**src/rtl/h265_interp_pkg.sv**
```systemverilog
// rtl/h265_interp_pkg.sv - shared types and constants for the luma interpolation MAC
package h265_interp_pkg;

  localparam int ACC_BITS_DEF = 20;
  localparam int ROUND_OFS    = 32;
  localparam int ROUND_SHIFT  = 6;

  typedef enum logic [1:0] {
    IDLE = 2'd0,
    ACC  = 2'd1,
    OUT  = 2'd2
  } state_e;

  // Standard H.265 8-tap luma filters indexed [phase][tap]
  localparam logic signed [7:0] LUMA_COEF [4][8] = '{
    '{ 8'sd0,  8'sd0,  8'sd0,   8'sd64,  8'sd0,   8'sd0,   8'sd0,  8'sd0 },
    '{-8'sd1,  8'sd4, -8'sd10,  8'sd58,  8'sd17, -8'sd5,   8'sd1,  8'sd0 },
    '{-8'sd1,  8'sd4, -8'sd11,  8'sd40,  8'sd40, -8'sd11,  8'sd4, -8'sd1 },
    '{ 8'sd0,  8'sd1, -8'sd5,   8'sd17,  8'sd58, -8'sd10,  8'sd4, -8'sd1 }
  };

endpackage

```
**src/rtl/luma_interp_mac_if.sv**
```systemverilog
// rtl/luma_interp_mac_if.sv - sample input and filtered result handshake bundle
interface luma_interp_mac_if
  import h265_interp_pkg::*;
#(
  parameter int BIT_DEPTH = 8,
  parameter int ACC_BITS  = ACC_BITS_DEF
);
  logic [1:0]                 frac;
  logic                       in_valid;
  logic                       in_ready;
  logic signed [BIT_DEPTH:0]  in_sample;
  logic                       out_valid;
  logic                       out_ready;
  logic signed [ACC_BITS-1:0] out_data;

  modport master (
    output frac, in_valid, in_sample, out_ready,
    input  in_ready, out_valid, out_data
  );

  modport slave (
    input  frac, in_valid, in_sample, out_ready,
    output in_ready, out_valid, out_data
  );
endinterface

```
**src/rtl/multadd.sv**
```systemverilog
// rtl/multadd.sv - registered signed multiply-add primitive, p <= a*b + c
module multadd #(
  parameter int a_bits = 9,
  parameter int b_bits = 8,
  parameter int c_bits = 20,
  parameter int p_bits = 20
) (
  input  logic                     clk,
  input  logic                     rst_n,
  input  logic signed [a_bits-1:0] a,
  input  logic signed [b_bits-1:0] b,
  input  logic signed [c_bits-1:0] c,
  output logic signed [p_bits-1:0] p
);
  logic signed [a_bits+b_bits-1:0] prod;
  logic signed [p_bits-1:0]        prod_ext;
  logic signed [p_bits-1:0]        c_ext;

  assign prod     = a * b;
  assign prod_ext = p_bits'(prod);
  assign c_ext    = p_bits'(c);

  always_ff @(posedge clk) begin
    if (!rst_n) begin
      p <= '0;
    end else begin
      p <= prod_ext + c_ext;
    end
  end
endmodule

```
**src/rtl/luma_interp_mac.sv**
```systemverilog
// rtl/luma_interp_mac.sv - sequential 8-tap luma interpolation; LUMA_INTERP_CLIP_EN selects rounded/clipped pixel output
module luma_interp_mac
  import h265_interp_pkg::*;
#(
  parameter int BIT_DEPTH = 8,
  parameter int ACC_BITS  = ACC_BITS_DEF
) (
  input  logic             clk,
  input  logic             rst_n,
  luma_interp_mac_if.slave bus
);
  state_e                     state, state_nxt;
  logic [2:0]                 tap_cnt;
  logic [1:0]                 phase_q;
  logic [1:0]                 phase_sel;
  logic                       beat;
  logic signed [BIT_DEPTH:0]  mac_a;
  logic signed [7:0]          mac_b;
  logic signed [ACC_BITS-1:0] mac_c;
  logic signed [ACC_BITS-1:0] mac_p;

  assign bus.in_ready  = (state != OUT);
  assign bus.out_valid = (state == OUT);
  assign beat          = bus.in_valid && bus.in_ready;
  // The first beat must use the incoming phase before it is latched
  assign phase_sel     = (state == IDLE) ? bus.frac : phase_q;

  always_ff @(posedge clk) begin
    if (!rst_n) begin
      state   <= IDLE;
      tap_cnt <= '0;
      phase_q <= '0;
    end else begin
      state <= state_nxt;
      if (beat) begin
        tap_cnt <= tap_cnt + 3'd1;
      end
      if (beat && state == IDLE) begin
        phase_q <= bus.frac;
      end
    end
  end

  always_comb begin
    state_nxt = state;
    mac_a     = '0;
    mac_b     = '0;
    mac_c     = mac_p;
    if (beat) begin
      mac_a = bus.in_sample;
      mac_b = LUMA_COEF[phase_sel][tap_cnt];
      mac_c = (tap_cnt == 3'd0) ? '0 : mac_p;
    end
    case (state)
      IDLE:    if (beat) state_nxt = ACC;
      ACC:     if (beat && tap_cnt == 3'd7) state_nxt = OUT;
      OUT:     if (bus.out_ready) state_nxt = IDLE;
      default: state_nxt = IDLE;
    endcase
  end

  multadd #(
    .a_bits(BIT_DEPTH + 1),
    .b_bits(8),
    .c_bits(ACC_BITS),
    .p_bits(ACC_BITS)
  ) u_multadd (
    .clk  (clk),
    .rst_n(rst_n),
    .a    (mac_a),
    .b    (mac_b),
    .c    (mac_c),
    .p    (mac_p)
  );

`ifdef LUMA_INTERP_CLIP_EN
  localparam logic signed [ACC_BITS-1:0] PIX_MAX = ACC_BITS'((1 << BIT_DEPTH) - 1);
  logic signed [ACC_BITS-1:0] rnd;

  assign rnd = (mac_p + ACC_BITS'(ROUND_OFS)) >>> ROUND_SHIFT;

  always_comb begin
    bus.out_data = rnd;
    if (rnd < 0) begin
      bus.out_data = '0;
    end else if (rnd > PIX_MAX) begin
      bus.out_data = PIX_MAX;
    end
  end
`else
  assign bus.out_data = mac_p;
`endif
endmodule
```
**src/flat_wrapper.sv**
```systemverilog
// flat-port wrapper written by rule: the top's interface ports become plain ports
module luma_interp_mac_flat import h265_interp_pkg::*;
#(
  parameter int BIT_DEPTH = 8,
  parameter int ACC_BITS  = ACC_BITS_DEF
)
  (clk, rst_n, bus_frac, bus_in_valid, bus_in_sample, bus_out_ready, bus_in_ready, bus_out_valid, bus_out_data);
  luma_interp_mac_if #(.BIT_DEPTH(BIT_DEPTH), .ACC_BITS(ACC_BITS)) bus_i ();
  input  logic clk;
  input  logic rst_n;
  input wire logic [$bits(bus_i.frac)-1:0] bus_frac;
  input wire logic [$bits(bus_i.in_valid)-1:0] bus_in_valid;
  input wire logic [$bits(bus_i.in_sample)-1:0] bus_in_sample;
  input wire logic [$bits(bus_i.out_ready)-1:0] bus_out_ready;
  output wire logic [$bits(bus_i.in_ready)-1:0] bus_in_ready;
  output wire logic [$bits(bus_i.out_valid)-1:0] bus_out_valid;
  output wire logic [$bits(bus_i.out_data)-1:0] bus_out_data;
  assign bus_i.frac = bus_frac;
  assign bus_i.in_valid = bus_in_valid;
  assign bus_i.in_sample = bus_in_sample;
  assign bus_i.out_ready = bus_out_ready;
  assign bus_in_ready = bus_i.in_ready;
  assign bus_out_valid = bus_i.out_valid;
  assign bus_out_data = bus_i.out_data;
  luma_interp_mac #(.BIT_DEPTH(BIT_DEPTH), .ACC_BITS(ACC_BITS)) u_core (.clk(clk), .rst_n(rst_n), .bus(bus_i));
endmodule
```
**config.mk**
```make
export PLATFORM = asap7
export DESIGN_NAME = luma_interp_mac_flat
export DESIGN_NICKNAME = d
export VERILOG_FILES = /design/src/rtl/h265_interp_pkg.sv /design/src/rtl/luma_interp_mac_if.sv /design/src/rtl/multadd.sv /design/src/rtl/luma_interp_mac.sv /design/src/flat_wrapper.sv
export SDC_FILE = /design/constraint.sdc
export NUM_CORES = 1
export LEC_CHECK = 0
export BUFFER_PORTS_ARGS = -buffer_cell BUFx2_ASAP7_75t_R
export CAP_MARGIN = 10
export CORE_MARGIN = 2.5
export CORE_UTILIZATION = 50
export CORNER = TC
export DETAILED_ROUTE_END_ITERATION = 12
export GPL_TIMING_DRIVEN = 1
export PLACE_DENSITY = 0.7
export SETUP_SLACK_MARGIN = 30.0
export SYNTH_ARGS = -nofsm -noshare
export SYNTH_HDL_FRONTEND = slang
export SYNTH_SLANG_ARGS = --single-unit
```
**constraint.sdc**
```tcl
# times in ps, capacitances in fF
create_clock -name clk -period 2820 [get_ports clk]
set_input_delay 141 -clock clk [delete_from_list [all_inputs] [get_ports clk]]
set_output_delay 141 -clock clk [all_outputs]
set_load 1 [all_outputs]
```
**asap7_excerpts/config.mk**
```make
# Excerpt of asap7/config.mk
# A value set with ?= is a default, which the design's own settings replace.
export DONT_USE_CELLS          = *x1p*_ASAP7* *xp*_ASAP7*
export DONT_USE_CELLS          += SDF* ICG*
export PLACE_DENSITY ?= 0.60
export MIN_ROUTING_LAYER       ?= M2
export MIN_CLK_ROUTING_LAYER   ?= M4
export MAX_ROUTING_LAYER       ?= M7
```
**asap7_excerpts/tech.lef**
```lef
# Excerpt of asap7/lef/asap7_tech_1x_201209.lef
LAYER M1
  TYPE ROUTING ;
  DIRECTION VERTICAL ;
  PITCH 0.036 ;
  WIDTH 0.018 ;
END M1
LAYER M2
  TYPE ROUTING ;
  DIRECTION HORIZONTAL ;
  WIDTH 0.018 ;
  PITCH 0.045 0.036 ;
END M2
LAYER M3
  TYPE ROUTING ;
  DIRECTION VERTICAL ;
  PITCH 0.036 ;
  WIDTH 0.018 ;
END M3
LAYER M4
  TYPE ROUTING ;
  DIRECTION HORIZONTAL ;
  PITCH 0.048 ;
  WIDTH 0.024 ;
END M4
LAYER M5
  TYPE ROUTING ;
  DIRECTION VERTICAL ;
  PITCH 0.048 ;
  WIDTH 0.024 ;
END M5
LAYER M6
  TYPE ROUTING ;
  DIRECTION HORIZONTAL ;
  PITCH 0.064 ;
  WIDTH 0.032 ;
END M6
LAYER M7
  TYPE ROUTING ;
  DIRECTION VERTICAL ;
  PITCH 0.064 ;
  WIDTH 0.032 ;
  TYPE ROUTING ;
  DIRECTION VERTICAL ;
END M7
# Excerpt of asap7/lef/asap7sc7p5t_28_R_1x_220121a.lef
SITE asap7sc7p5t
  CLASS CORE ;
  SIZE 0.054 BY 0.270 ;
END asap7sc7p5t
```
**asap7_excerpts/setRC.tcl**
```tcl
# Excerpt of asap7/setRC.tcl
# kohm/um and fF/um, for estimates until the routed wires are extracted.
set_layer_rc -layer M2 -resistance 4.62311E-02 -capacitance 1.84542E-01
set_layer_rc -layer M3 -resistance 3.63251E-02 -capacitance 1.53955E-01
set_layer_rc -layer M4 -resistance 2.03083E-02 -capacitance 1.89434E-01
set_layer_rc -layer M5 -resistance 1.93005E-02 -capacitance 1.71593E-01
set_layer_rc -layer M6 -resistance 1.18619E-02 -capacitance 1.76146E-01
set_layer_rc -layer M7 -resistance 1.25311E-02 -capacitance 1.47030E-01
set_wire_rc -signal -resistance 3.23151E-02 -capacitance 1.73323E-01
set_wire_rc -clock -resistance 5.13971E-02 -capacitance 1.44549E-01
```
**asap7_excerpts/cells.lib**
```liberty
/* Excerpt of the cell library that the flow read, with its values unchanged. It holds, for a
   selection of cell families, the type with the most instances after synthesis of run 1. Some cells
   of the worst setup path after synthesis of run 1 are included. Some of that path's arcs have
   their delay table, with only the index points near the path's slews and loads. Of an arc's
   conditions, only those that set its delay on the path are kept. The other tables are samples, cut
   to their first index points. All files have the units and conditions of the first. Everything
   else is left out. */
/* asap7/lib/NLDM/asap7sc7p5t_AO_RVT_TT_nldm_211120.lib.gz */
library (asap7sc7p5t_AO_RVT_TT_nldm_211120) {
  delay_model : table_lookup;
  capacitive_load_unit (1,ff);
  leakage_power_unit : "1pW";
  time_unit : "1ps";
  voltage_unit : "1V";
  nom_temperature : 25;
  nom_voltage : 0.7;
  operating_conditions (PVT_0P7V_25C) {
    process : 1;
    temperature : 25;
    voltage : 0.7;
  }
  lu_table_template (delay_template_7x7_x1) {
    variable_1 : input_net_transition;
    variable_2 : total_output_net_capacitance;
  }
  cell (AO21x1_ASAP7_75t_R) {
    area : 0.08748;
    pin (Y) {
      direction : output;
      function : "(A1 * A2) + (B)";
      timing () {
        related_pin : "B";
        timing_sense : positive_unate;
        timing_type : combinational;
        when : "(!A1 * A2)";
        cell_rise (delay_template_7x7_x1) {
          index_1 ("10, 20, 40");
          index_2 ("0.72, 1.44");
          values ( \
            "15.5146, 18.6053", \
            "18.483, 21.5831", \
            "22.6296, 25.7789" \
          );
        }
      }
    }
    pin (A1) {
      direction : input;
      capacitance : 0.556025;
    }
    pin (A2) {
      direction : input;
      capacitance : 0.57002;
    }
    pin (B) {
      direction : input;
      capacitance : 0.570737;
    }
  }
}
/* asap7/lib/NLDM/asap7sc7p5t_INVBUF_RVT_TT_nldm_220122.lib.gz */
library (asap7sc7p5t_INVBUF_RVT_TT_nldm_211120) {
  lu_table_template (delay_template_7x7_x1) {
    variable_1 : input_net_transition;
    variable_2 : total_output_net_capacitance;
  }
  cell (BUFx2_ASAP7_75t_R) {
    area : 0.0729;
    pin (Y) {
      direction : output;
      function : "A";
      timing () {
        related_pin : "A";
        timing_sense : positive_unate;
        timing_type : combinational;
        cell_fall (delay_template_7x7_x1) {
          index_1 ("20, 40, 80");
          index_2 ("1.44, 2.88, 5.76");
          values ( \
            "23.8343, 26.8191, 32.0155", \
            "30.2713, 33.4216, 38.7057", \
            "39.1506, 42.5447, 48.1008" \
          );
        }
      }
    }
    pin (A) {
      direction : input;
      capacitance : 0.534279;
    }
  }
  cell (INVx1_ASAP7_75t_R) {
    area : 0.04374;
    leakage_power () {
      value : 51.1588;
    }
    pin (Y) {
      direction : output;
      function : "!A";
      timing () {
        related_pin : "A";
        timing_sense : negative_unate;
        timing_type : combinational;
        cell_rise (delay_template_7x7_x1) {
          index_1 ("20, 40");
          index_2 ("1.44, 2.88");
          values ( \
            "15.2686, 21.1646", \
            "20.6986, 28.2361" \
          );
        }
      }
    }
    pin (A) {
      direction : input;
      capacitance : 0.619928;
    }
  }
}
/* asap7/lib/NLDM/asap7sc7p5t_OA_RVT_TT_nldm_211120.lib.gz */
library (asap7sc7p5t_OA_RVT_TT_nldm_211120) {
  lu_table_template (delay_template_7x7_x1) {
    variable_1 : input_net_transition;
    variable_2 : total_output_net_capacitance;
  }
  cell (OAI21x1_ASAP7_75t_R) {
    area : 0.11664;
    pin (Y) {
      direction : output;
      function : "(!A1 * !A2) + (!B)";
      timing () {
        related_pin : "A2";
        timing_sense : negative_unate;
        timing_type : combinational;
        cell_fall (delay_template_7x7_x1) {
          index_1 ("10, 20");
          index_2 ("1.44, 2.88, 5.76");
          values ( \
            "11.2579, 15.4091, 23.6117", \
            "13.4981, 17.8524, 26.0543" \
          );
        }
      }
    }
    pin (A1) {
      direction : input;
      capacitance : 1.1124;
    }
    pin (A2) {
      direction : input;
      capacitance : 0.952497;
    }
    pin (B) {
      direction : input;
      capacitance : 1.25069;
    }
  }
}
/* asap7/lib/NLDM/asap7sc7p5t_SIMPLE_RVT_TT_nldm_211120.lib.gz */
library (asap7sc7p5t_SIMPLE_RVT_TT_nldm_211120) {
  lu_table_template (delay_template_7x7_x1) {
    variable_1 : input_net_transition;
    variable_2 : total_output_net_capacitance;
  }
  power_lut_template (power_template_7x7_x1) {
    variable_1 : input_transition_time;
    variable_2 : total_output_net_capacitance;
  }
  cell (AND2x2_ASAP7_75t_R) {
    area : 0.08748;
    leakage_power () {
      value : 149.786;
    }
    pin (Y) {
      direction : output;
      function : "(A * B)";
    }
    pin (A) {
      direction : input;
      capacitance : 0.483326;
    }
    pin (B) {
      direction : input;
      capacitance : 0.526322;
    }
  }
  cell (AND3x1_ASAP7_75t_R) {
    area : 0.08748;
    pin (Y) {
      direction : output;
      function : "(A * B * C)";
      timing () {
        related_pin : "C";
        timing_sense : positive_unate;
        timing_type : combinational;
        cell_rise (delay_template_7x7_x1) {
          index_1 ("5, 10, 20");
          index_2 ("0.72, 1.44");
          values ( \
            "23.3016, 27.0503", \
            "24.2844, 28.0267", \
            "26.0358, 29.7683" \
          );
        }
      }
    }
    pin (A) {
      direction : input;
      capacitance : 0.589755;
    }
    pin (B) {
      direction : input;
      capacitance : 0.553015;
    }
    pin (C) {
      direction : input;
      capacitance : 0.55229;
    }
  }
  cell (FAx1_ASAP7_75t_R) {
    area : 0.20412;
    leakage_power () {
      value : 212.189;
    }
    pin (CON) {
      direction : output;
      function : "(!A * !B) + (!A * !CI) + (!B * !CI)";
      internal_power () {
        related_pin : "CI";
        when : "(!A * B)";
        rise_power (power_template_7x7_x1) {
          index_1 ("5, 10");
          index_2 ("0.72, 1.44");
          values ( \
            "0.210659, 0.211477", \
            "0.209169, 0.209889" \
          );
        }
      }
    }
    pin (SN) {
      direction : output;
      function : "(A * B * !CI) + (A * !B * CI) + (!A * B * CI) + (!A * !B * !CI)";
    }
    pin (A) {
      direction : input;
      capacitance : 1.82696;
    }
    pin (B) {
      direction : input;
      capacitance : 1.99671;
    }
    pin (CI) {
      direction : input;
      capacitance : 1.49446;
    }
  }
  cell (XNOR2x2_ASAP7_75t_R) {
    area : 0.16038;
    leakage_power () {
      value : 236.537;
    }
    pin (Y) {
      direction : output;
      function : "(A * B) + (!A * !B)";
      timing () {
        related_pin : "A";
        timing_sense : negative_unate;
        timing_type : combinational;
        when : "!B";
        cell_rise (delay_template_7x7_x1) {
          index_1 ("10, 20, 40");
          index_2 ("1.44, 2.88, 5.76");
          values ( \
            "30.276, 33.5852, 39.6059", \
            "32.8098, 36.1155, 42.1273", \
            "36.9053, 40.2208, 46.2383" \
          );
        }
      }
      internal_power () {
        related_pin : "B";
        when : "!A";
        rise_power (power_template_7x7_x1) {
          index_1 ("5, 10, 20");
          index_2 ("1.44, 2.88");
          values ( \
            "0.489691, 0.497529", \
            "0.485732, 0.493245", \
            "0.479902, 0.487415" \
          );
        }
      }
    }
    pin (A) {
      direction : input;
      capacitance : 0.972655;
    }
    pin (B) {
      direction : input;
      capacitance : 0.940348;
    }
  }
}
```
Yosys cells after proc, flatten, opt, wreduce, memory -nomap -nowiden
Cells that the tools add are included.
- bits in registers: 27
- logic and storage cells: 39
- output and inout port bits: 22
- input bits: 15
- reductions and logical operators: 6
- $mul: 1
- add/sub/neg operators: 2
- bitwise gates (word level): 2
- order comparisons: 2
- eq/ne operators: 7
- multiplexer cells: 15
- operator list (kind ; number):
    $bmux W64 S2 ; 1
    $mux W64 ; 2
    $mux W20 ; 2
    $bmux W8 S3 ; 1
    $mux W8 ; 3
    $add A17 B20 Y20 ; 1
    $mul A9 B8 Y17 ; 1
    $mux W9 ; 1
    $mux W2 ; 4
    $pmux W2 S3 ; 1
    $ge A4 B4 Y1 const B ; 1
    $ne A2 B1 Y1 const B ; 2
    $ne A2 B2 Y1 const B ; 2
    $not A3 Y4 ; 1
    $add A3 B1 Y3 const B ; 1
    $eq A3 B3 Y1 const B ; 1
    $ge A3 B3 Y1 const B ; 1
    $logic_and A1 B1 Y1 ; 3
    $logic_not A3 Y1 ; 1
    $not A2 Y3 ; 1
    $reduce_and A3 Y1 ; 1
    $eq A2 B1 Y1 const B ; 1
    $eq A2 B2 Y1 const B ; 1
    $logic_not A2 Y1 ; 1

Logic depth before layout (Yosys ltp)
Gate-level depths: netlist of run 1.
- word-level depth: 12
- mapped depth: 31
- gate-level depth less buffers: 28

By module
A second synthesis of run 1 with hierarchy kept.
- cells, all modules: 655
- area, all modules: 76.676 um^2
- by module, submodules not included (module ; cells each ; area each (um^2) ; instances):
    multadd ; 520 ; 62.082 ; 1
    luma_interp_mac ; 135 ; 14.595 ; 1

Worst setup path after synthesis of run 1
Ideal clock, no wire load.
- path type: input port to flip-flop
- start: in bus_frac[0]
- end: reg u_core.u_multadd.p[18]
- data required time: 2814.6 ps
- setup time: 5.4 ps
- path slack: 1812.1 ps
- cell stages on the path: 26
- arrival: 1002.5 ps
- path through: OR2x2 > BUFx2 > AND3x1 > XNOR2x2 > AO32x1 > BUFx2 > AND2x2 > XNOR2x2 > XNOR2x2 > FAx1 > INVx1 > FAx1 > INVx1 > FAx1 > FAx1 > OA31x2 > OR5x1 > AOI22x1 > AND2x2 > MAJx2 > OAI21x1 > AOI21x1 > AO21x1 > AND3x1 > XNOR2x2 > AND2x2
- word-level cells in the longest chain between the ends: 11
- ends and longest elaborated chain (element ; RTL line ; source):
    start: declaration ; flat_wrapper.sv:11 ; input wire logic [$bits(bus_i.frac)-1:0] bus_frac;
    $mux W2 ; luma_interp_mac.sv:26 ; assign phase_sel = (state == IDLE) ? bus.frac : phase_q;
    $not A2 Y3 (not written as such) ; luma_interp_mac.sv:51 ; mac_b = LUMA_COEF[phase_sel][tap_cnt];
    $bmux W64 S2 ; luma_interp_mac.sv:51 ;
    $mux W64 (not written as such) (2 in a row) ; luma_interp_mac.sv:51 ;
    $bmux W8 S3 ; luma_interp_mac.sv:51 ;
    $mux W8 (not written as such) (2 in a row) ; luma_interp_mac.sv:51 ;
    $mux W8 ; luma_interp_mac.sv:49 ; if (beat) begin
    $mul A9 B8 Y17 ; multadd.sv:19 ; assign prod = a * b;
    $add A17 B20 Y20 ; multadd.sv:27 ; p <= prod_ext + c_ext;
    end signal: assignment ; multadd.sv:27 ;
    end: declaration ; multadd.sv:13 ; output logic signed [p_bits-1:0] p
Every way passes these cells. The select of a mux whose other input is x is not followed.
A chain may end at the register's enable or synchronous reset.

Worst setup path in the final report of run 1
- start: reg u_core.state[0]
- end: reg u_core.u_multadd.p[18]
- word-level cells in the longest chain between the ends: 12
- ends and longest elaborated chain (element ; RTL line ; source):
    start: declaration ; luma_interp_mac.sv:12 ; state_e state, state_nxt;
    start signal: assignment ; luma_interp_mac.sv:34 ; state <= state_nxt;
    $logic_not A2 Y1 ; luma_interp_mac.sv:26 ;
    $mux W2 ; luma_interp_mac.sv:26 ;
    $not A2 Y3 (not written as such) ; luma_interp_mac.sv:51 ;
    $bmux W64 S2 ; luma_interp_mac.sv:51 ;
    $mux W64 (not written as such) (2 in a row) ; luma_interp_mac.sv:51 ;
    $bmux W8 S3 ; luma_interp_mac.sv:51 ;
    $mux W8 (not written as such) (2 in a row) ; luma_interp_mac.sv:51 ;
    $mux W8 ; luma_interp_mac.sv:49 ;
    $mul A9 B8 Y17 ; multadd.sv:19 ;
    $add A17 B20 Y20 * ; multadd.sv:27 ;
Every way passes the cells marked *; elsewhere a longest branch is shown, timed or not. The select of a mux whose other input is x is not followed.

Use of the excerpt's cells after synthesis of run 1
- instances and area (cell type ; number ; total area (um^2)):
    INVx1 ; 113 ; 4.943
    AND2x2 ; 73 ; 6.386
    FAx1 ; 63 ; 12.860
    XNOR2x2 ; 62 ; 9.944
    AND3x1 ; 52 ; 4.549
    BUFx2 ; 23 ; 1.677
    AO21x1 ; 19 ; 1.662
    OAI21x1 ; 9 ; 1.050
    types not in the excerpt (28) ; 261 ; 34.759
    all cells ; 675 ; 77.828

Cell delays on the worst setup path before layout of run 1
Ideal clock, no wire load.
- path type: input port to flip-flop
- input arrival: 141.0 ps
- arcs (cell type ; arc ; edge in and out ; input transition (ps) ; load (fF) ; cell delay (ps)):
    OR2x2 ; A->Y ; rise->rise ; 0.0 ; 0.53 ; 14.8
    BUFx2 ; A->Y ; rise->rise ; 7.5 ; 4.92 ; 25.7
    AND3x1 ; B->Y ; rise->rise ; 25.3 ; 0.94 ; 28.5
    XNOR2x2 ; B->Y ; rise->fall ; 15.4 ; 0.44 ; 34.5
    AO32x1 ; B1->Y ; fall->fall ; 8.9 ; 2.53 ; 37.0
    BUFx2 ; A->Y ; fall->fall ; 23.5 ; 5.28 ; 32.3
    AND2x2 ; B->Y ; fall->fall ; 22.3 ; 2.10 ; 26.5
    XNOR2x2 ; A->Y ; fall->rise ; 12.1 ; 0.94 ; 29.7
    XNOR2x2 ; B->Y ; rise->fall ; 10.6 ; 1.83 ; 36.7
    FAx1 ; A->SN ; fall->fall ; 13.3 ; 0.62 ; 38.4
    INVx1 ; A->Y ; fall->rise ; 24.2 ; 2.00 ; 18.8
    FAx1 ; B->SN ; rise->fall ; 23.3 ; 0.62 ; 40.2
    [... 3 more ...] ; - ; - ; - ; - ; -
    FAx1 ; B->SN ; rise->fall ; 67.7 ; 3.66 ; 112.0
    OA31x2 ; B1->Y ; fall->fall ; 80.1 ; 2.69 ; 55.3
    OR5x1 ; E->Y ; fall->fall ; 20.0 ; 0.98 ; 50.0
    AOI22x1 ; B1->Y ; fall->rise ; 18.2 ; 0.89 ; 16.8
    AND2x2 ; A->Y ; rise->rise ; 19.2 ; 1.93 ; 24.2
    MAJx2 ; C->Y ; rise->rise ; 14.0 ; 0.95 ; 24.1
    OAI21x1 ; A2->Y ; rise->fall ; 12.6 ; 2.54 ; 15.1
    AOI21x1 ; A1->Y ; fall->rise ; 22.0 ; 2.10 ; 19.5
    AO21x1 ; B->Y ; rise->rise ; 26.0 ; 0.55 ; 19.0
    AND3x1 ; C->Y ; rise->rise ; 9.6 ; 0.97 ; 25.5
    XNOR2x2 ; A->Y ; rise->fall ; 14.9 ; 0.53 ; 34.7
    AND2x2 ; B->Y ; fall->fall ; 8.9 ; 0.56 ; 18.4
- arrival: 1002.5 ps
- data required time: 2814.6 ps
- path slack: 1812.1 ps

==> results of run 1 <==
## synthesized netlist by cell type (all sizes together), types with 3 or more instances
cell,instances
AND2,74
AND3,52
AND4,6
AO21,19
AO221,3
AO32,5
AOI21,7
AOI211,4
AOI22,3
BUF,27
DFFHQN,27
FA,63
INV,113
MAJ,18
NAND2,21
NOR2,55
OA21,17
OA211,9
OA31,4
OAI21,9
OR2,20
OR3,10
OR4,4
XNOR2,67
XOR2,28
## per-layer routing
| layer | track usage (%) | wire (um) |
|---|---|---|
| M5 | 0.9530 | 25 |
| M3 | 12.34 | 738 |
| M4 | 1.801 | 115 |
| M7 | 0 | 0 |
| M2 | 12.16 | 504 |
| M6 | 0 | 0 |
## flip-flops by register name, indices dropped and copies added (netlist names)
signal / count
u_core.phase_q: 2
u_core.u_multadd.p: 20
u_core.state: 2
u_core.tap_cnt: 3
## final cells by class
| cell class | instances | area [um^2] | share of cell area, % |
|---|---|---|---|
| inverters | 113 | 4.943 | 6.068 |
| clock buffers | 4 | 0.3791 | 0.4654 |
| flip-flops and latches | 27 | 7.873 | 9.665 |
| repair buffers | 37 | 2.770 | 3.401 |
| multi-input cells | 508 | 62.87 | 77.18 |
| well taps | 90 | 2.624 | 3.222 |
## power by group
| group | switching (mW) | internal, mW | total [mW] |
|---|---|---|---|
| registers | 0.00358 | 0.0188 | 0.0224 |
| clock network | 0.00380 | 0.00230 | 0.00610 |
| logic | 0.0853 | 0.0984 | 0.184 |
| total | 0.0927 | 0.120 | 0.212 |
## worst register-to-register path: stages (launching register included)
cell and delay, ps:
DFFHQNx1 82, INVx1 23, OA21x2 86, AND3x1 141
NOR2x1 50, FAx1 54, INVx1 18, FAx1 40
INVx1 17, FAx1 38, INVx1 19, FAx1 74
FAx1 121, OA31x2 67, OR5x1 52, AOI22x1 19
AND2x2 26, MAJx2 25, OAI21x1 17, AOI21x1 23
AO21x1 21, AND3x1 27, XNOR2x2 36, AND2x2 19
## per-stage QoR
step	hold WS, ps	setup slack [ps]	power (mW)
2_1_floorplan	70.75	1812	0.1928
4_1_cts	73.89	1724	0.2137
6_report	73.84	1726	0.2122
5_1_grt	76.57	1662	0.2219
3_3_place_gp	74.31	1682	0.2050
3_5_place_dp	74.18	1664	0.2074
## how the worst max path moves through the flow
stage               cells past startpoint                                 to                         start  slack, ps
floorplan                              26  u_core.u_multadd.p[18]$_SDFF_PN0_                   bus_frac[0]       1812
global placement                       25  u_core.u_multadd.p[19]$_SDFF_PN0_                  bus_in_valid       1682
detailed placement                     23  u_core.u_multadd.p[18]$_SDFF_PN0_                  bus_in_valid       1664
CTS                                    23  u_core.u_multadd.p[18]$_SDFF_PN0_  u_core.state[0]$_SDFFE_PN0P_       1724
global route                           23  u_core.u_multadd.p[18]$_SDFF_PN0_  u_core.state[0]$_SDFFE_PN0P_       1662
finish                                 23  u_core.u_multadd.p[18]$_SDFF_PN0_  u_core.state[0]$_SDFFE_PN0P_       1726
## kinds of logic after synthesis
group | after synthesis
simple gates | 247
compound gates | 85
fa+ha+maj | 81
xor+xnor | 95
buf+inv | 140
flops | 27
==> impl_metrics.yaml, run 1 <==
worst_setup_path:
  r2r_setup_slack_ps: 1726
  worst_r2r_endpoint: "u_core.u_multadd.p[18]$_SDFF_PN0_"
  required_ps: 2878
  r2r-start: "u_core.state[0]$_SDFFE_PN0P_"
  crit_path_end_kind: "flop"
  cp_data_arrival_time_ps: 1151
  cp_common_cell: "FAx1"
  critical_path.max_stage_delay_ps: 134
  slowest_stage: "AND3x1"
  worst-path-max-fanout: 49
  crit_type: "reg2reg"
  start_kind: "flop"
  path_buf_inv: 4
  reg2reg_depth: 23
  crit_family: "adder cells"
  path_cells: "INVx1 -> OA21x2 -> AND3x1 -> NOR2x1 -> FAx1 -> INVx1 -> FAx1 -> INVx1 -> FAx1 -> INVx1 -> FAx1 -> FAx1 -> OA31x2 -> OR5x1 -> AOI22x1 -> AND2x2 -> MAJx2 -> OAI21x1 -> AOI21x1 -> AO21x1 -> AND3x1 -> XNOR2x2 -> AND2x2"
clock_network:
  cts_tree: "done"
  postCtsResizedCells: 0
  cts_buffer_depth: 2
  cts_root_buf: "BUFx4"
  cts_hold_repair.buffers: 0
  numCtsBuffers: 3
  cts_htree_levels: 1
  clk_pin_slew_ps: 30
  postCtsSetupBuffers: 0
  clock_latency_ps: 58
  clkSinkCount: 27
yosys:
  synth-adder-area-share_pct: 19.56
  yosysWarnings: 1
  async_reset_ff_share_pct: 0
  synth_top_area_share_pct: 16.52
  yosysSeqAreaShare_pct: 10.12
  synthXorXnorAreaFrac_pct: 19.67
  ys_seq_elements: 27
  syn-num-nets: 753
  synth_comb_area_leader: "simple AND/OR/NAND/NOR gates"
  synth_area_leaders: "FAx1 (17%), XNOR2x2 (13%), DFFHQNx1 (10%)"
  synth-simple-area-share_pct: 28.40
  synth_ff_type: "DFFHQNx1"
  synth.avg_cell_area_um2: 0.1153
  synth_top_area_cell: "FAx1"
  synth_cells: 675
  synth.distinct_cells: 36
  synth_compound_area_share_pct: 13.15
  netlist_area_um2: 77.83
timing:
  fin_crit_sh_pct: 38.78
  finClkSkew_ps: 4.328
  setup_viol: 0
  rsz0062_at_grt: "no"
  tns_ps: 0
  min_period_ps: 1094
  max_freq_ghz: 0.9144
  tightest_slew_ps: 217.2
  max_slew_margin_pct: 32.11
  finalHoldViolations: 0
  slew_viol_final: 0
hold_path:
  hold_path_end: "u_core.state[0]$_SDFFE_PN0P_"
  min_from: "u_core.state[1]$_SDFFE_PN0P_"
  hold_depth: 1
  hp-class: "reg2reg"
floorplan:
  core_um2: 150.9
  chipWidth_um: 17.48
  die_y_um: 17.48
  fp-row-count: 45
  initial_core_util_pct: 51.57
  die_area_um2: 305.4
  pin_count: 37
finish:
  num-nets-final: 768
  instances_no_fill: 779
  final_cell_area_um2: 81.46
  drive_above_1_share_pct: 40.06
  mostFrequentLayoutCells: "INVx1 (113), AND2x2 (73), FAx1 (63), XNOR2x2 (62), NOR2x1 (55)"
  syn2layout_area_growth_pct: 4.665
  num_antenna_cells: 0
  final_common_cell: "INVx1"
  nFillCells: 819
  final_util_pct: 53.98
place:
  dp_hpwl_um: 1170
  placed_cells: 774
  io_buffers: 36
  gp_congestion: 0.5470
  place_area_um2: 80.93
detailed_routing:
  drtIter0Drc: 97
  wl_um: 1384
  post-route-drc-count: 0
  vias_per_cell: 6.660
  routedWlPerCell_um: 1.777
  vias: 5188
  drt-pass1-iter-count: 4
  antenna_left: 0
grt:
  grt_start_max_net_pins: 50
  grt_use_total_pct: 5.683
  grt_pass1_wl_um: 2351
  grt_pass1_vias: 5112
  overflow: 0
power:
  power.density_nw_per_um2: 2605
  vdd_drop_max_mv: 0.7938
  leakage_nw: 66.47
job:
  maxCapViolations: 0
status:
  status: "finished clean"
Power figures use the tool's default switching activity.
==> inputs of run 2 (changes only) <==
--- a/config.mk
+++ b/config.mk
@@ -5,6 +5,7 @@
 export SDC_FILE = /design/constraint.sdc
 export NUM_CORES = 1
 export LEC_CHECK = 0
+export ABC_AREA = 1
 export BUFFER_PORTS_ARGS = -buffer_cell BUFx2_ASAP7_75t_R
 export CAP_MARGIN = 10
 export CORE_MARGIN = 2.5
==> constraint.sdc (replaced) <==
# times in ps, capacitances in fF
create_clock -name clk -period 1130 [get_ports clk]
set_input_delay 56.5 -clock clk [delete_from_list [all_inputs] [get_ports clk]]
set_output_delay 56.5 -clock clk [all_outputs]
set_load 1 [all_outputs]
==> impl_metrics.yaml, run 2 <==
finish:
  multiInputGateArea_um2: 62.07
  largest_reg_flops: 20
  final_common_cell: "INVx1"
  reg_top3: "u_core.u_multadd.p x20, u_core.tap_cnt x3"
  syn2layout_area_growth_pct: 4.850
  mostFrequentLayoutCells: "INVx1 (170), NOR2x1 (71), FAx1 (63), AND3x1 (60)"
  nFillCells: 934
  num-nets-final: 843
  num_antenna_cells: 0
  instances_no_fill: 856
  largest-register: "u_core.u_multadd.p"
  seq_area_um2: 7.873
  drive_above_1_share_pct: 26.05
detailed_routing:
  vias: 5597
  highest-signal-layer: "M5"
  antenna_left: 0
  drt-pass1-iter-count: 3
  wl_m4_um: 143
  wl_um: 1503
  wl_m2_um: 549
  drtIter0Drc: 126
  post-route-drc-count: 0
  vias_per_cell: 6.539
  dr_wl_m3_um: 778
  routedWlPerCell_um: 1.756
floorplan:
  chipWidth_um: 17.65
  die_y_um: 17.65
  initial_core_util_pct: 51.17
  pin_count: 37
  core_um2: 156.3
  die_area_um2: 311.3
  fp-row-count: 46
clock_network:
  clock_latency_ps: 59
  cts_hold_repair.buffers: 0
  clk_pin_slew_ps: 32
  cts_htree_levels: 1
  cts_root_buf: "BUFx4"
  numCtsBuffers: 3
  clkSinkCount: 27
  cts_buffer_depth: 2
  cts_tree: "done"
  postCtsSetupBuffers: 0
  postCtsResizedCells: 0
hold_path:
  hp-class: "in2reg"
  hold_depth: 5
yosys:
  synth_ff_type: "DFFHQNx1"
  netlist_area_um2: 79.96
  yosysSeqAreaShare_pct: 9.847
  yosys-top-cells-count: "INVx1 (170), NOR2x1 (71), FAx1 (63)"
  async_reset_ff_share_pct: 0
  synth_top_area_share_pct: 16.08
  ys_seq_elements: 27
  synth.avg_cell_area_um2: 0.1075
  yosys.cell_count.top_type: "INVx1"
  synth_top_area_cell: "FAx1"
  syn-num-nets: 822
  yosysWarnings: 1
  synth_area_leaders: "FAx1 (16%), DFFHQNx1 (9.8%), INVx1 (9.3%)"
  synth_cells: 744
  synth.distinct_cells: 33
timing:
  rsz0062_at_grt: "no"
  max_slew_margin_pct: 52.10
  tightest_slew_ps: 153.3
  fin_crit_sh_pct: 90.94
  tns_ps: 0
  min_period_ps: 1028
  setup_viol: 0
  finClkSkew_ps: 4.014
  max_freq_ghz: 0.9731
  finalHoldViolations: 0
  slew_viol_final: 0
place:
  io_buffers: 36
  dp_hpwl_um: 1307
  gp_congestion: 0.5539
  placed_cells: 852
status:
  status: "finished clean"
grt:
  grt_use_total_pct: 6.028
  overflow: 0
  grt_pass1_vias: 5348
  grt_pass1_wl_um: 2487
  grt_start_max_net_pins: 22
worst_setup_path:
  critical_path.max_stage_delay_ps: 107
  start_kind: "flop"
  crit_path_end_kind: "flop"
  reg2reg_depth: 34
  cp_data_arrival_time_ps: 1076
  crit_type: "reg2reg"
  required_ps: 1179
  worst-path-max-fanout: 9
  slowest_stage: "DFFHQNx1"
  cp_common_cell: "INVx1"
job:
  maxCapViolations: 0
power:
  power.density_nw_per_um2: 6174
  vdd_drop_max_mv: 1.942
  leakage_nw: 66.20
[run 2: changes by cell type in the layout (fill, tap and decap cells not counted), sizes merged, moves of 14 or more]
| cell | change |
|---|---|
| OR2 | -17 |
| AO21 | +24 |
| AOI21 | +25 |
| XOR2 | +17 |
| MAJ | -14 |
| XNOR2 | -48 |
| INV | +65 |
| NOR2 | +23 |
| NAND2 | +25 |
| OAI21 | +19 |
| AND2 | -34 |
[run 2: worst paths after layout]
| path | from | to | slack [ps] |
|---|---|---|---|
| setup reg to reg | u_core.state[0]$_SDFFE_PN0P_ | u_core.u_multadd.p[19]$_SDFF_PN0_ | 102 |
| hold / removal | bus_out_ready | u_core.state[1]$_SDFFE_PN0P_ | 36 |
| setup / recovery | u_core.state[0]$_SDFFE_PN0P_ | u_core.u_multadd.p[19]$_SDFF_PN0_ | 102 |
| hold reg to reg | u_core.phase_q[0]$_SDFFE_PN0P_ | u_core.phase_q[0]$_SDFFE_PN0P_ | 55 |
[run 2: critical path: cells and delay by family (launching register included)]
| kind | cells | cell delay [ps] |
|---|---|---|
| DFF | 1 | 107 |
| and+or+nand+nor | 10 | 243 |
| adders and majority gates | 5 | 264 |
| xor gates and xnor gates | 1 | 50 |
| buffers and inverters | 9 | 145 |
| AOI/OAI and AO/OA | 9 | 203 |
[run 2: cell families (layout without fill, tap and decap cells)]
logic type	Yosys count	count (layout)	share of synthesized area (%)
AO/OA/AOI/OAI	136	136	17.94
adder cells (fa/ha/maj)	67	67	16.74
XOR/XNOR	64	64	12.89
AND/OR/NAND/NOR	250	250	30.05
buffers and inverters	200	220	12.53
flip-flops	27	27	9.847
[run 2: through the flow]
stage	util, %	hold slack, ps	cell area (um^2)	total power, mW	setup WS, ps
floorplan	-	53.25	79.96	0.4692	207.3
global placement	53.41	55.87	83.46	0.4995	118.3
detailed placement	53.41	57.14	83.46	0.5051	104.5
CTS	53.65	33.11	83.84	0.5205	103.3
global route	53.65	34.64	83.84	0.5430	45.62
finish	53.65	35.54	83.84	0.5176	102.4
[run 2: power breakdown]
part	leakage, nW	internal [mW]	total, mW	switching, mW
Clock	0.426	0.00576	0.0157	0.00990
Sequential	6.11	0.0465	0.0538	0.00726
Combinational	59.7	0.209	0.448	0.239
Total	66.2	0.262	0.518	0.256
[run 2: final cells by class]
cell class                      count  share of cell area [%]
Clock buffer                        4                  0.4522
Timing Repair Buffer               38                   3.339
Multi-Input combinational cell    517                   74.03
Inverter                          178                   9.583
Sequential cell                    27                   9.391
Tap cell                           92                   3.200
[run 2: layer usage]
metal,vias to the layer above,GRT usage [%]
M3,251,12.97
M1,2182,-
M4,29,1.858
M6,0,0
M5,0,1.022
M7,-,0
M2,3135,13.07
